File: src/rtl/uart_pkg.sv
// Shared UART constants used by uart_rx, uart_tx and the receive-side byte queue.
// Bit timing is derived from the 50 MHz system clock and the 115200 baud line rate.
package uart_pkg;
    localparam int CLK_HZ       = 50_000_000;
    localparam int BAUD         = 115200;
    localparam int CLKS_PER_BIT = 434;
    localparam int DATA_W       = 8;
endpackage

File: src/rtl/uart_rx_fifo_if.sv
// Bundle between the receive byte queue and its neighbours: uart_rx byte strobe in,
// valid/ready read port and status flags out. The master side is the environment, the slave side is the queue.
interface uart_rx_fifo_if #(
    parameter int DEPTH = 16
);
    localparam int ADDR_W = $clog2(DEPTH);

    logic [uart_pkg::DATA_W-1:0] rx_msg;
    logic                        rx_complete;
    logic [uart_pkg::DATA_W-1:0] rd_data;
    logic                        rd_valid;
    logic                        rd_ready;
    logic [ADDR_W:0]             count;
    logic                        full;
    logic                        overflow;
    logic                        clr_overflow;

    modport master (
        output rx_msg, rx_complete, rd_ready, clr_overflow,
        input  rd_data, rd_valid, count, full, overflow
    );

    modport slave (
        input  rx_msg, rx_complete, rd_ready, clr_overflow,
        output rd_data, rd_valid, count, full, overflow
    );
endinterface

File: src/rtl/rx_fifo_mem.sv
// Purpose: DEPTH x WIDTH register array, one synchronous write port, one asynchronous read port.
// Latency: write lands at the clock edge; read data follows raddr combinationally.
// Backpressure: none; the caller decides when writes are legal.
module rx_fifo_mem #(
    parameter int DEPTH = 16,
    parameter int WIDTH = 8
) (
    input  logic                     clk,
    input  logic                     we,
    input  logic [$clog2(DEPTH)-1:0] waddr,
    input  logic [WIDTH-1:0]         wdata,
    input  logic [$clog2(DEPTH)-1:0] raddr,
    output logic [WIDTH-1:0]         rdata
);
    logic [WIDTH-1:0] mem [DEPTH];

    always_ff @(posedge clk) begin
        if (we) begin
            mem[waddr] <= wdata;
        end
    end

    assign rdata = mem[raddr];
endmodule

File: src/rtl/uart_rx_fifo.sv
// Purpose: queue bytes announced by uart_rx (one per rx_complete rising edge) for a valid/ready consumer.
// Latency: byte visible on rd_data one cycle after the rx_complete rise; pop takes effect at the edge.
// Backpressure: consumer stalls via rd_ready; writes at full without a pop are dropped and flagged sticky.
module uart_rx_fifo
    import uart_pkg::*;
#(
    parameter int DEPTH = 16
) (
    input  logic            clk_50M,
    input  logic            rst,
    uart_rx_fifo_if.slave   bus
);
    localparam int              ADDR_W   = $clog2(DEPTH);
    localparam logic [ADDR_W:0] FULL_CNT = (ADDR_W + 1)'(DEPTH);

    logic              rx_complete_d;
    logic [ADDR_W-1:0] wr_ptr;
    logic [ADDR_W-1:0] rd_ptr;
    logic [ADDR_W:0]   count_q;
    logic              overflow_q;

    logic wr_en;
    logic rd_en;
    logic wr_accept;
    logic wr_drop;
    logic full_w;
    logic rd_valid_w;

    // Flags decode from the counter register only, so rd_ready never reaches an output.
    assign full_w     = (count_q == FULL_CNT);
    assign rd_valid_w = (count_q != '0);

    assign wr_en     = bus.rx_complete & ~rx_complete_d;
    assign rd_en     = rd_valid_w & bus.rd_ready;
    assign wr_accept = wr_en & (~full_w | rd_en);
    assign wr_drop   = wr_en & full_w & ~rd_en;

    // rx_complete_d resets high so a level already present at reset release is not a new byte.
    always_ff @(posedge clk_50M or posedge rst) begin
        if (rst) begin
            rx_complete_d <= 1'b1;
            wr_ptr        <= '0;
            rd_ptr        <= '0;
            count_q       <= '0;
            overflow_q    <= 1'b0;
        end else begin
            rx_complete_d <= bus.rx_complete;
            if (wr_accept) begin
                wr_ptr <= wr_ptr + 1'b1;
            end
            if (rd_en) begin
                rd_ptr <= rd_ptr + 1'b1;
            end
            if (wr_accept && !rd_en) begin
                count_q <= count_q + 1'b1;
            end else if (rd_en && !wr_accept) begin
                count_q <= count_q - 1'b1;
            end
            if (wr_drop) begin
                overflow_q <= 1'b1;
            end else if (bus.clr_overflow) begin
                overflow_q <= 1'b0;
            end
        end
    end

    rx_fifo_mem #(
        .DEPTH (DEPTH),
        .WIDTH (DATA_W)
    ) u_mem (
        .clk   (clk_50M),
        .we    (wr_accept),
        .waddr (wr_ptr),
        .wdata (bus.rx_msg),
        .raddr (rd_ptr),
        .rdata (bus.rd_data)
    );

    assign bus.rd_valid = rd_valid_w;
    assign bus.count    = count_q;
    assign bus.full     = full_w;
    assign bus.overflow = overflow_q;
endmodule

File: src/flat_wrapper.sv
// flat-port wrapper written by rule: the top's interface ports become plain ports
module uart_rx_fifo_flat import uart_pkg::*;
#(
    parameter int DEPTH = 16
)
  (clk_50M, rst, bus_rx_msg, bus_rx_complete, bus_rd_ready, bus_clr_overflow, bus_rd_data, bus_rd_valid, bus_count, bus_full, bus_overflow);
  uart_rx_fifo_if #(.DEPTH(DEPTH)) bus_i ();
  input  logic clk_50M;
  input  logic rst;
  input wire logic [$bits(bus_i.rx_msg)-1:0] bus_rx_msg;
  input wire logic [$bits(bus_i.rx_complete)-1:0] bus_rx_complete;
  input wire logic [$bits(bus_i.rd_ready)-1:0] bus_rd_ready;
  input wire logic [$bits(bus_i.clr_overflow)-1:0] bus_clr_overflow;
  output wire logic [$bits(bus_i.rd_data)-1:0] bus_rd_data;
  output wire logic [$bits(bus_i.rd_valid)-1:0] bus_rd_valid;
  output wire logic [$bits(bus_i.count)-1:0] bus_count;
  output wire logic [$bits(bus_i.full)-1:0] bus_full;
  output wire logic [$bits(bus_i.overflow)-1:0] bus_overflow;
  assign bus_i.rx_msg = bus_rx_msg;
  assign bus_i.rx_complete = bus_rx_complete;
  assign bus_i.rd_ready = bus_rd_ready;
  assign bus_i.clr_overflow = bus_clr_overflow;
  assign bus_rd_data = bus_i.rd_data;
  assign bus_rd_valid = bus_i.rd_valid;
  assign bus_count = bus_i.count;
  assign bus_full = bus_i.full;
  assign bus_overflow = bus_i.overflow;
  uart_rx_fifo #(.DEPTH(DEPTH)) u_core (.clk_50M(clk_50M), .rst(rst), .bus(bus_i));
endmodule
File: config.mk
export PLATFORM = ihp-sg13g2
export DESIGN_NAME = uart_rx_fifo_flat
export DESIGN_NICKNAME = d
export VERILOG_FILES = /design/src/rtl/uart_pkg.sv /design/src/rtl/uart_rx_fifo_if.sv /design/src/rtl/rx_fifo_mem.sv /design/src/rtl/uart_rx_fifo.sv /design/src/flat_wrapper.sv
export SDC_FILE = /design/constraint.sdc
export NUM_CORES = 1
export LEC_CHECK = 0
export BUFFER_PORTS_ARGS = -buffer_cell sg13g2_buf_2
export CAP_MARGIN = 25
export CORE_MARGIN = 20
export CORE_UTILIZATION = 55
export DETAILED_ROUTE_END_ITERATION = 12
export PLACE_DENSITY_LB_ADDON = 0.08
export SLEW_MARGIN = 20
export SYNTH_ARGS = -nofsm -noshare
export SYNTH_HDL_FRONTEND = slang
export SYNTH_HIERARCHICAL = 1
export SYNTH_SLANG_ARGS = --single-unit
File: constraint.sdc
create_clock -name clk_50M -period 3.8 [get_ports clk_50M]
set_clock_uncertainty 0.15 [all_clocks]
set_input_delay 0.76 -clock clk_50M [delete_from_list [all_inputs] [get_ports clk_50M]]
set_output_delay 0.76 -clock clk_50M [all_outputs]
set_load 0.01 [all_outputs]
# --- After elaboration in Yosys (flattened, before gate mapping) ---
# Memory sizes are Yosys's and may differ from the RTL's.
# Index checks and enable logic that the tools add are counted.
totals:
  ff_bits: 15
  latch_bits: 0
  ram_bits: 128
  romBits: 0
  input_bits: 13
  out_inout_bits: 16
  wordCells: 33
  mem_count: 1
mem_list:
  columns: ["name", "depth", "word_bits", "read_ports", "rd_clocked_by_memory_dff", "wr", "line_no", "text"]
  rows:
  - ["u_core.u_mem.mem", 16, 8, 1, 0, 1, "rx_fifo_mem.sv:15", "logic [WIDTH-1:0] mem [DEPTH];"]
op_classes:
  n_addsub: 4
  mul: 0
  n_div: 0
  n_lt_le_gt_ge: 0
  n_eq_ne: 1
  n_shift: 0
  n_mux: 6
  bitwise: 9
  reduce_logical: 7
ops:
  columns: ["operator", "count"]
  rows:
  - ["$mux W5", 2]
  - ["$add A4 B1 Y4 const B", 2]
  - ["$add A5 B1 Y5 const B", 1]
  - ["$and A1 B1 Y1", 5]
  - ["$eq A5 B5 Y1 const B", 1]
  - ["$reduce_bool A5 Y1", 1]
  - ["$sub A5 B1 Y5 const B", 1]
  - ["$mux W1", 4]
  - ["$reduce_bool A2 Y1", 2]
  - ["$not A1 Y1", 3]
  - ["$logic_and A1 B1 Y1", 2]
  - ["$logic_not A1 Y1", 2]
  - ["$or A1 B1 Y1", 1]

# --- Longest topological paths before layout ---
# Gate-level depths: netlist of the first run.
depth:
  ltp_word: 8
  depth_mapped: 7
  depth_no_buf: 5

# --- Modules after synthesis ---
# The synthesis of the first run kept the hierarchy.
modules_own_cells:
  columns: ["module", "instances", "cells_each", "area_per_inst_um2", "seq_area_each_um2"]
  rows:
  - ["rx_fifo_mem", 1, 386, 10922.1, 6270.6]
  - ["uart_rx_fifo", 1, 83, 1486.0, 734.8]

# --- Least setup slack after synthesis of the first run ---
# No wires, ideal clock.
synth_timing:
  path_type: "input -> register"
  start: "input bus_rd_ready"
  end: "memory u_core.u_mem.mem[10][0]"
  setup_ns: 0.123
  arrival_time_ns: 1.647
  required_time_ns: 3.527
  setup_slack_ns: 1.879
  cell_stages: 7
  path_buffers: 2
  path_cell_list: "buf_2 > nor2b_1 > a21oi_2 > nand3b_1 > nor2_1 > buf_8 > mux2_2"
synth_between:
  elab_chain_cells: 5
synth_rtl:
  columns: ["item", "line_no", "text"]
  rows:
  - ["start, declared", "flat_wrapper.sv:12", "input wire logic [$bits(bus_i.rd_ready)-1:0] bus_rd_ready;"]
  - ["$and A1 B1 Y1", "uart_rx_fifo.sv:34", "assign rd_en = rd_valid_w & bus.rd_ready;"]
  - ["$or A1 B1 Y1", "uart_rx_fifo.sv:35", "assign wr_accept = wr_en & (~full_w | rd_en);"]
  - ["$and A1 B1 Y1", "uart_rx_fifo.sv:35", null]
  - ["named net u_core.wr_accept", "uart_rx_fifo.sv:24", "logic wr_accept;"]
  - ["$mux W1", "rx_fifo_mem.sv:18", "if (we) begin"]
  - ["$mux W1 (not written as such)", "rx_fifo_mem.sv:19", "mem[waddr] <= wdata;"]
  - ["end, declared", "rx_fifo_mem.sv:15", null]
# The timed path passes the listed nets, and every way through them passes these cells.

# --- Worst setup path after layout of the first run ---
layout_timing:
  start: "register u_core.rd_ptr[0]"
  end: "output bus_rd_data[3]"
layout_between:
  elab_chain_cells: 1
layout_rtl:
  columns: ["item", "line_no", "text"]
  rows:
  - ["start, declared", "uart_rx_fifo.sv:18", "logic [ADDR_W-1:0] rd_ptr;"]
  - ["start signal, assigned", "uart_rx_fifo.sv:52", "rd_ptr <= rd_ptr + 1'b1;"]
  - ["$mem_v2 Z16 W8", null, null]
  - ["end, declared", "flat_wrapper.sv:14", "output wire logic [$bits(bus_i.rd_data)-1:0] bus_rd_data;"]
# No other way between the ends.

==> results of run 1 <==
-- worst reg2reg max path, stage by stage (launching register included) --
cell	delay, ns
dfrbpq_1	0.27
nor4_2	0.13
a21oi_2	0.18
nand2b_1	0.16
nor3_1	0.74
mux2_1	0.31
-- registers in the layout (all words and copies together) (netlist names) --
name and cells:
u_core/bus.overflow 1, u_core/wr_ptr 4, u_core/u_mem/mem 128, u_core/bus.count 5, u_core/rx_complete_d 1, u_core/rd_ptr 4
-- cells by family (layout without fill, tap and decap cells) --
kind of cell,after synthesis,count (layout),share of synthesized area
buf+inv,55,133,0.05615
other cells,1,128,0.0005849
mux,162,162,0.2897
simple gates,70,70,0.05367
flops,143,143,0.5646
compound gates,28,28,0.02364
xor+xnor,10,10,0.01170
-- worst min path at each step --
stage,start,to,cells after the start
4_1_cts,u_core/u_mem/mem[1][0],u_core/u_mem/mem[1][0],1
3_5_place_dp,u_core/wr_ptr[0],u_core/wr_ptr[0],1
6_report,u_core/u_mem/mem[15][6],u_core/u_mem/mem[15][6],1
5_1_grt,u_core/wr_ptr[0],u_core/wr_ptr[0],1
3_3_place_gp,u_core/bus.overflow,u_core/bus.overflow,2
2_1_floorplan,u_core/rd_ptr[2],u_core/rd_ptr[2],1
-- routing by layer --
metal	vias up	wire (microns)	track usage
Metal5	-	0	0
Metal4	0	781	0.001855
Metal3	74	9231	0.1252
Metal2	1823	10790	0.1986
Metal1	2127	-	-
-- stage by stage --
stage          hold slack (ns)  setup WS [ns]
3_3_place_gp            0.1413          1.119
5_1_grt                 0.1715         0.9338
4_1_cts                 0.1675          1.018
6_report                0.1642          1.048
2_1_floorplan           0.1198          1.879
3_5_place_dp            0.1587          1.117
-- cells in the final DEF, fill, tap and decap left out, drive strengths merged, types with 2 or more instances in the layout --
master | synthesis | layout
inv | 5 | 20
nor3 | 7 | 7
a21oi | 5 | 5
nor2b | 4 | 4
and2 | 3 | 3
o21ai | 5 | 5
xor2 | 3 | 3
nand3b | 4 | 4
dfrbpq | 143 | 143
nand2 | 15 | 15
nor2 | 13 | 13
mux4 | 32 | 32
nand4 | 5 | 5
nand3 | 6 | 6
or3 | 2 | 2
a22oi | 17 | 17
nor4 | 3 | 3
nand2b | 6 | 6
tiehi | 1 | 128
mux2 | 130 | 130
buf | 50 | 113
xnor2 | 7 | 7
-- power by group through the flow --
stage	clock network (uW)	registers (uW)	logic (uW)
2_1_floorplan	0	3080	1190
3_3_place_gp	0	3160	1380
3_5_place_dp	0	3180	1400
4_1_cts	1820	3170	1410
5_1_grt	1890	3220	1510
6_report	1800	3160	1390
-- area by class of cell --
| cell class | instances | area, sq um | area share |
|---|---|---|---|
| clock buffers | 49 | 1504 | 0.1019 |
| tie cells | 128 | 929.0 | 0.06291 |
| multi-input cells | 270 | 4699 | 0.3183 |
| inverters | 5 | 27.22 | 0.001843 |
| clock inverters | 15 | 81.65 | 0.005530 |
| repair buffers | 64 | 518.9 | 0.03514 |
| flip-flops and latches | 143 | 7005 | 0.4744 |
==> flow_summary.ini, run 1 <==
[cts]
ctsHtreeMaxLevel = 5
clock_latency_ns = 0.37
cts_tree = done
root_buffer = buf_8
clock-sinks = 143
ctsResizeCount = 0
cts_hold_buffers = 0
path_clk_slew_ns = 0.02
clock_path_buffers = 3
cts_setup_buffers = 0
tritoncts.num_buffers = 49

[pwr]
clockPowerShare = 0.284
comb_power_share = 0.219
p_leak_uw = 0.5708
p_int_uw = 5031
switching_share = 0.2088
power.density_nw_per_um2 = 430.7
ir_worst_vdd_v = 0.004253
power.switching_uw = 1328
seqPwrFrac = 0.497
power_uw = 6359

[critical_path]
crit_cells = 6
crit_family = buffers and inverters
cp.arrival_ns = 1.84
required_ns = 2.89
end_kind = output pin
crit_slowest_cell = dfrbpq_1
cp_common_cell = buf_2
crit_type = reg2out
crit_chain = buf_2 -> buf_1 -> mux4_1 -> a22oi_1 -> nand2_1 -> buf_2
worstPathMaxFanout = 7
cpPeakStageDelay_ns = 0.33
rrSetupSlack_ns = 1.74
endpoint = bus_rd_data[3]
reg2reg_to = u_core/u_mem/mem[8][7]
worstReg2RegStart = u_core/bus.count[0]
worst-path-buf-inv = 3
start_kind = register
reg2reg_depth = 5
cp-startpoint = u_core/rd_ptr[0]

[yosys]
yosysWarnings = 5
yosysTopAreaCell = dfrbpq_1
synth_seq_cells = 143
synth_common_cells = dfrbpq_1, mux2_1, mux4_1
synth_area_leaders = dfrbpq_1, mux2_1, mux4_1
syn_inst = 469
syn_avg_cell_area_sq_um = 26.46
synth_area_sq_um = 12410
ys_seq_area_frac = 0.5646
synth.distinct_cells = 34
synth_most_common_cell = dfrbpq_1
synth_top_area_frac = 0.5646
ys.flop_type = dfrbpq_1

[timing]
fin_crit_ns = 2.752
finalCritPeriodShare = 0.7242
slew_headroom = 0.6291
fmax_mhz = 363.4
setup-violations-final = 0
drv_fanout = 1
setup_tns_ns = 0
grt_setup_unrepaired = false
tightest_slew_ns = 0.9300
hold_viol = 0
slew_viol_final = 0

[detailed_routing]
num_vias = 4024
wl_per_cell_microns = 30.86
drtIter0Drc = 231
avgViaCountPerCell = 5.970
drc = 0
drt_pass1_iterations = 4
ant_nets = 0
totalWireLength_microns = 20800

[final_layout]
final_util = 0.6688
nNetsFinal = 674
instances_no_fill = 674
syn_to_final_growth_pct = 18.99
fin_area_sq_um = 14770
drive_gt1_frac = 0.1395
n_antenna_cell = 0
fillers = 947

[placed_design]
placed_cells = 610
hpwl_microns = 14530
dpl_cell_area_sq_um = 13180
place.gp.congestion = 0.5046
port_buffers = 28

[outcome]
violations = max-fanout violations
status = finished, violations left

[floorplanning]
die_h_microns = 190.2
well_tap_count = 0
die_area_sq_um = 36180
initial_core_util = 0.5620
die_x_microns = 190.2
coreArea_sq_um = 22080
ioPinCount = 29
row_count = 39

[global_route]
grt_max_degree = 17
grt-ovfl-total = 0
grt_pass1_wl_microns = 31750
antenna_found_initial = 0
grt_pass1_vias = 4397
grtUsageTotal = 0.07929

[min_path]
hold_class = reg2reg

[flow_run]
cap_violations = 0
Power figures use the tool's default switching activity.
==> run 2, diff against run 1 <==
==> constraint.sdc (replaced) <==
create_clock -name clk_50M -period 2.3 [get_ports clk_50M]
set_clock_uncertainty 0.15 [all_clocks]
set_input_delay 0.46 -clock clk_50M [delete_from_list [all_inputs] [get_ports clk_50M]]
set_output_delay 0.46 -clock clk_50M [all_outputs]
set_load 0.01 [all_outputs]
==> flow_summary.ini, run 2 (synthesis results as in run 1) <==
[outcome]
status = finished, violations left
violations = max-fanout violations

[critical_path]
worstPathMaxFanout = 7
crit_slowest_cell = mux4_1
crit_chain = buf_2 -> buf_2 -> mux4_1 -> a22oi_1 -> nand2_1 -> buf_2
cp.arrival_ns = 1.53
cp_common_cell = buf_2
cpPeakStageDelay_ns = 0.27
start_kind = register
crit_type = reg2out
required_ns = 1.69
end_kind = output pin
worstReg2RegStart = u_core/bus.count[0]
rrSetupSlack_ns = 0.55
reg2reg_to = u_core/u_mem/mem[5][1]
reg2reg_depth = 6

[detailed_routing]
drt_pass1_iterations = 4
num_vias = 4131
drtIter0Drc = 230
avgViaCountPerCell = 5.910
wl_per_cell_microns = 29.48
route.metal4.wl_microns = 265
wl_metal2_microns = 11110
ant_nets = 0
totalWireLength_microns = 20610
route.metal3.wl_microns = 9214
drc = 0
highest-signal-layer = Metal5

[cts]
cts_hold_buffers = 0
root_buffer = buf_8
cts_tree = done
clock_latency_ns = 0.37
ctsHtreeMaxLevel = 5
tritoncts.num_buffers = 49
clock_path_buffers = 3
clock-sinks = 143
path_clk_slew_ns = 0.03

[final_layout]
final_common_cell = dfrbpq_1
final_cell_mix = dfrbpq_1, tiehi, mux2_1
nNetsFinal = 699
top_register = u_core/u_mem/mem
regArea_sq_um = 7009
fin_area_sq_um = 14990
n_antenna_cell = 0
fillers = 939
largest_reg_flops = 128
syn_to_final_growth_pct = 20.84
multi_input_area_sq_um = 4699
drive_gt1_frac = 0.1588
instances_no_fill = 699

[timing]
setup_tns_ns = 0
fin_crit_ns = 2.136
finalCritPeriodShare = 0.9285
fmax_mhz = 468.3
slew_viol_final = 0
setup-violations-final = 0
slew_headroom = 0.8540
drv_fanout = 1
hold_viol = 0
grt_setup_unrepaired = false
tightest_slew_ns = 0.3661

[placed_design]
place.gp.congestion = 0.5074
port_buffers = 28
hpwl_microns = 14710
placed_cells = 635
dpl_cell_area_sq_um = 13400

[min_path]
min_from = bus_rx_complete
min_to = u_core/rx_complete_d
hold_class = in2reg
min_path_cells = 2

[pwr]
p_leak_uw = 0.5588
seqPwrFrac = 0.497
switching_share = 0.2081
ir_worst_vdd_v = 0.007597
clockPowerShare = 0.281
comb_power_share = 0.221
p_int_uw = 8341
power.density_nw_per_um2 = 702.5
power.switching_uw = 2192

[floorplanning]
initial_core_util = 0.5620
ioPinCount = 29
coreArea_sq_um = 22080
die_area_sq_um = 36180
well_tap_count = 0
die_x_microns = 190.2
row_count = 39
die_h_microns = 190.2

[global_route]
grt_pass1_vias = 4569
grt_pass1_wl_microns = 31640
grt-ovfl-total = 0
antenna_found_initial = 0
grt_max_degree = 17
grtUsageTotal = 0.07853

[flow_run]
cap_violations = 0
[run 2: cell type report]
| class | instances | area share |
|---|---|---|
| Timing Repair Buffer | 89 | 0.04961 |
| Multi-Input combinational cell | 270 | 0.3134 |
| Clock inverter | 15 | 0.005445 |
| Tie cell | 128 | 0.06196 |
| Clock buffer | 49 | 0.1003 |
| Inverter | 5 | 0.001815 |
| Sequential cell | 143 | 0.4674 |
[run 2: how the worst max path moves through the flow]
stage / startpoint / slack, ns / cells after the start / endpoint
2_1_floorplan: bus_rd_ready / 0.68 / 7 / u_core/u_mem/mem[10][0]
3_3_place_gp: bus_rx_complete / 0.40 / 7 / u_core/u_mem/mem[10][1]
3_5_place_dp: bus_rx_complete / 0.27 / 7 / u_core/u_mem/mem[5][1]
4_1_cts: u_core/rd_ptr[2] / 0.01 / 6 / bus_rd_data[6]
5_1_grt: u_core/rd_ptr[2] / 0.06 / 6 / bus_rd_data[2]
6_report: u_core/rd_ptr[2] / 0.16 / 6 / bus_rd_data[2]
[run 2: worst max-delay path, delay by kind of cell (launching register included)]
| family | cells | cell delay, ns |
|---|---|---|
| buffers and inverters | 3 | 0.46 |
| muxes | 1 | 0.27 |
| DFF | 1 | 0.26 |
| AOI/OAI and AO/OA | 1 | 0.10 |
| and+or+nand+nor | 1 | 0.07 |
[run 2: power by group through the flow]
stage	clock network (uW)	logic (uW)	registers, uW
after floorplan	0	1970	5080
after global placement	0	2290	5230
after detailed placement	0	2320	5260
after CTS	2990	2340	5240
after global routing	3110	2510	5310
final	2960	2330	5240
[run 2: per-stage QoR]
| stage | hold WS (ns) | power [uW] | utilization | setup WS, ns |
|---|---|---|---|---|
| global route | 0.06177 | 10930 | 0.6792 | 0.06089 |
| global placement | 0.1323 | 7519 | 0.6069 | 0.3991 |
| CTS | 0.05409 | 10570 | 0.6787 | 0.01102 |
| detailed placement | 0.1414 | 7585 | 0.6069 | 0.2673 |
| floorplan | 0.1198 | 7055 | - | 0.6794 |
| finish | 0.06723 | 10530 | 0.6792 | 0.1645 |
[run 2: what timing repair did]
item                                    4_1_cts  5_1_grt
endpoints found under the setup margin        0        6
resized for setup                             0        3
setup buffers                                 0        0
[run 2: layer usage]
metal | GRT usage | up-vias
Metal5 | 0 | -
Metal4 | 0 | 3
Metal3 | 0.1237 | 45
Metal2 | 0.1990 | 1910
Metal1 | - | 2173
==> run 3, diff against run 2 <==
--- a/config.mk
+++ b/config.mk
@@ -11,6 +11,7 @@
 export CORE_UTILIZATION = 55
 export DETAILED_ROUTE_END_ITERATION = 12
 export PLACE_DENSITY_LB_ADDON = 0.08
+export RECOVER_POWER = 25
 export SLEW_MARGIN = 20
 export SYNTH_ARGS = -nofsm -noshare
 export SYNTH_HDL_FRONTEND = slang
==> flow_summary.ini, run 3 (synthesis results as in run 1) <==
[pwr]
comb_power_share = 0.221
ir_worst_vdd_v = 0.01107
p_int_uw = 8335
power.switching_uw = 2196
p_leak_uw = 0.5595
clockPowerShare = 0.282
switching_share = 0.2085
seqPwrFrac = 0.497
power.density_nw_per_um2 = 703.6

[timing]
setup-violations-final = 0
grt_setup_unrepaired = false
fmax_mhz = 468.3
drv_fanout = 1
hold_viol = 0
tightest_slew_ns = 0.6025
finalCritPeriodShare = 0.9284
slew_headroom = 0.7597
setup_tns_ns = 0
setup_slack_ns = 0.1646
fin_crit_ns = 2.135
slew_viol_final = 0

[global_route]
antenna_found_initial = 0
grt-ovfl-total = 0
grtUsageTotal = 0.07853
grt_pass1_vias = 4569
grt_pass1_wl_microns = 31640
grt_max_degree = 17

[cts]
path_clk_slew_ns = 0.03
root_buffer = buf_8
ctsHtreeMaxLevel = 5
clock_path_buffers = 3
clock-sinks = 143
clock_latency_ns = 0.37
cts_hold_buffers = 0
cts_tree = done
tritoncts.num_buffers = 49

[floorplanning]
die_x_microns = 190.2
row_count = 39
coreArea_sq_um = 22080
well_tap_count = 0
initial_core_util = 0.5620
die_area_sq_um = 36180
ioPinCount = 29
die_h_microns = 190.2

[detailed_routing]
drt_pass1_iterations = 4
wl_per_cell_microns = 29.57
wl_metal2_microns = 11280
ant_nets = 0
totalWireLength_microns = 20670
num_vias = 4148
route.metal3.wl_microns = 9243
drc = 0
drtIter0Drc = 223
avgViaCountPerCell = 5.934
route.metal4.wl_microns = 147

[final_layout]
instances_no_fill = 699
largest_reg_flops = 128
final_cell_mix = dfrbpq_1, tiehi, mux2_1
n_antenna_cell = 0
fin_area_sq_um = 14970
nNetsFinal = 699
fillers = 943
final_common_cell = dfrbpq_1
drive_gt1_frac = 0.1445
syn_to_final_growth_pct = 20.62
top_register = u_core/u_mem/mem

[placed_design]
port_buffers = 28
hpwl_microns = 14710
dpl_cell_area_sq_um = 13400
place.gp.congestion = 0.5074
placed_cells = 635
pre_cts_ws_ns = 0.2673

[flow_run]
cap_violations = 0

[critical_path]
start_kind = register
cp.arrival_ns = 1.53
required_ns = 1.69
end_kind = output pin
worstPathMaxFanout = 7
crit_type = reg2out

[outcome]
status = finished, violations left
violations = max-fanout violations

[min_path]
hold_class = in2reg
run 3: changes by cell type in the layout (fill, tap and decap cells not counted):
cell / before / now
buf_1: 44 / 53
buf_2: 42 / 33
nor4_1: 2 / 3
nor4_2: 1 / 0
run 3: path summary, 6_finish.rpt:
check	endpoint	slack, ns	cells past startpoint	start
worst min register to register	u_core/wr_ptr[2]	0.14	1	u_core/wr_ptr[2]
worst min-delay path	u_core/bus.overflow	0.08	2	bus_clr_overflow
worst max register to register	u_core/u_mem/mem[11][7]	0.29	6	u_core/bus.count[1]
min in group asynchronous	u_core/bus.count[4]	0.32	2	rst
worst max-delay path	bus_rd_data[2]	0.16	6	u_core/rd_ptr[2]
max in group asynchronous	u_core/wr_ptr[1]	1.39	3	rst
run 3: timing repair:
action                                  CTS  global route
resized for setup                         0             3
endpoints found under the setup margin    0             6
setup buffers                             0             0
run 3: worst max-delay path, stage by stage (launching register included):
cell      delay [ns]
dfrbpq_2        0.26
buf_2           0.17
buf_2           0.20
mux4_1          0.27
a22oi_1         0.10
nand2_1         0.07
buf_2           0.09
run 3: routing by layer:
metal / track usage / share of wire / vias to the layer above
Metal1: - / - / 2173
Metal4: 0 / 0.0071 / 0
Metal5: 0 / 0 / -
Metal2: 0.1990 / 0.55 / 1946
Metal3: 0.1237 / 0.45 / 29
run 3: cell type report:
type                    instances  area, sq um  share of cell area
clock buffers                  49         1504              0.1005
clock inverters                15        81.65            0.005455
multi-input cells             270         4688              0.3132
tie cells                     128        929.0             0.06207
repair buffers                 89        727.6             0.04861
flip-flops and latches        143         7009              0.4683
inverters                       5        27.22            0.001818
run 3: per-stage QoR:
| step | hold slack [ns] | power (uW) | utilization |
|---|---|---|---|
| floorplan | 0.1198 | 7055 | - |
| global placement | 0.1323 | 7519 | 0.6069 |
| detailed placement | 0.1414 | 7585 | 0.6069 |
| CTS | 0.05409 | 10570 | 0.6787 |
| global route | 0.06532 | 10920 | 0.6779 |
| finish | 0.07597 | 10530 | 0.6779 |
run 3: power groups by stage:
stage	Sequential, uW	Clock (uW)	Combinational, uW
2_1_floorplan	5080	0	1970
3_3_place_gp	5230	0	2290
3_5_place_dp	5260	0	2320
4_1_cts	5240	2990	2340
5_1_grt	5310	3110	2500
6_report	5240	2970	2330
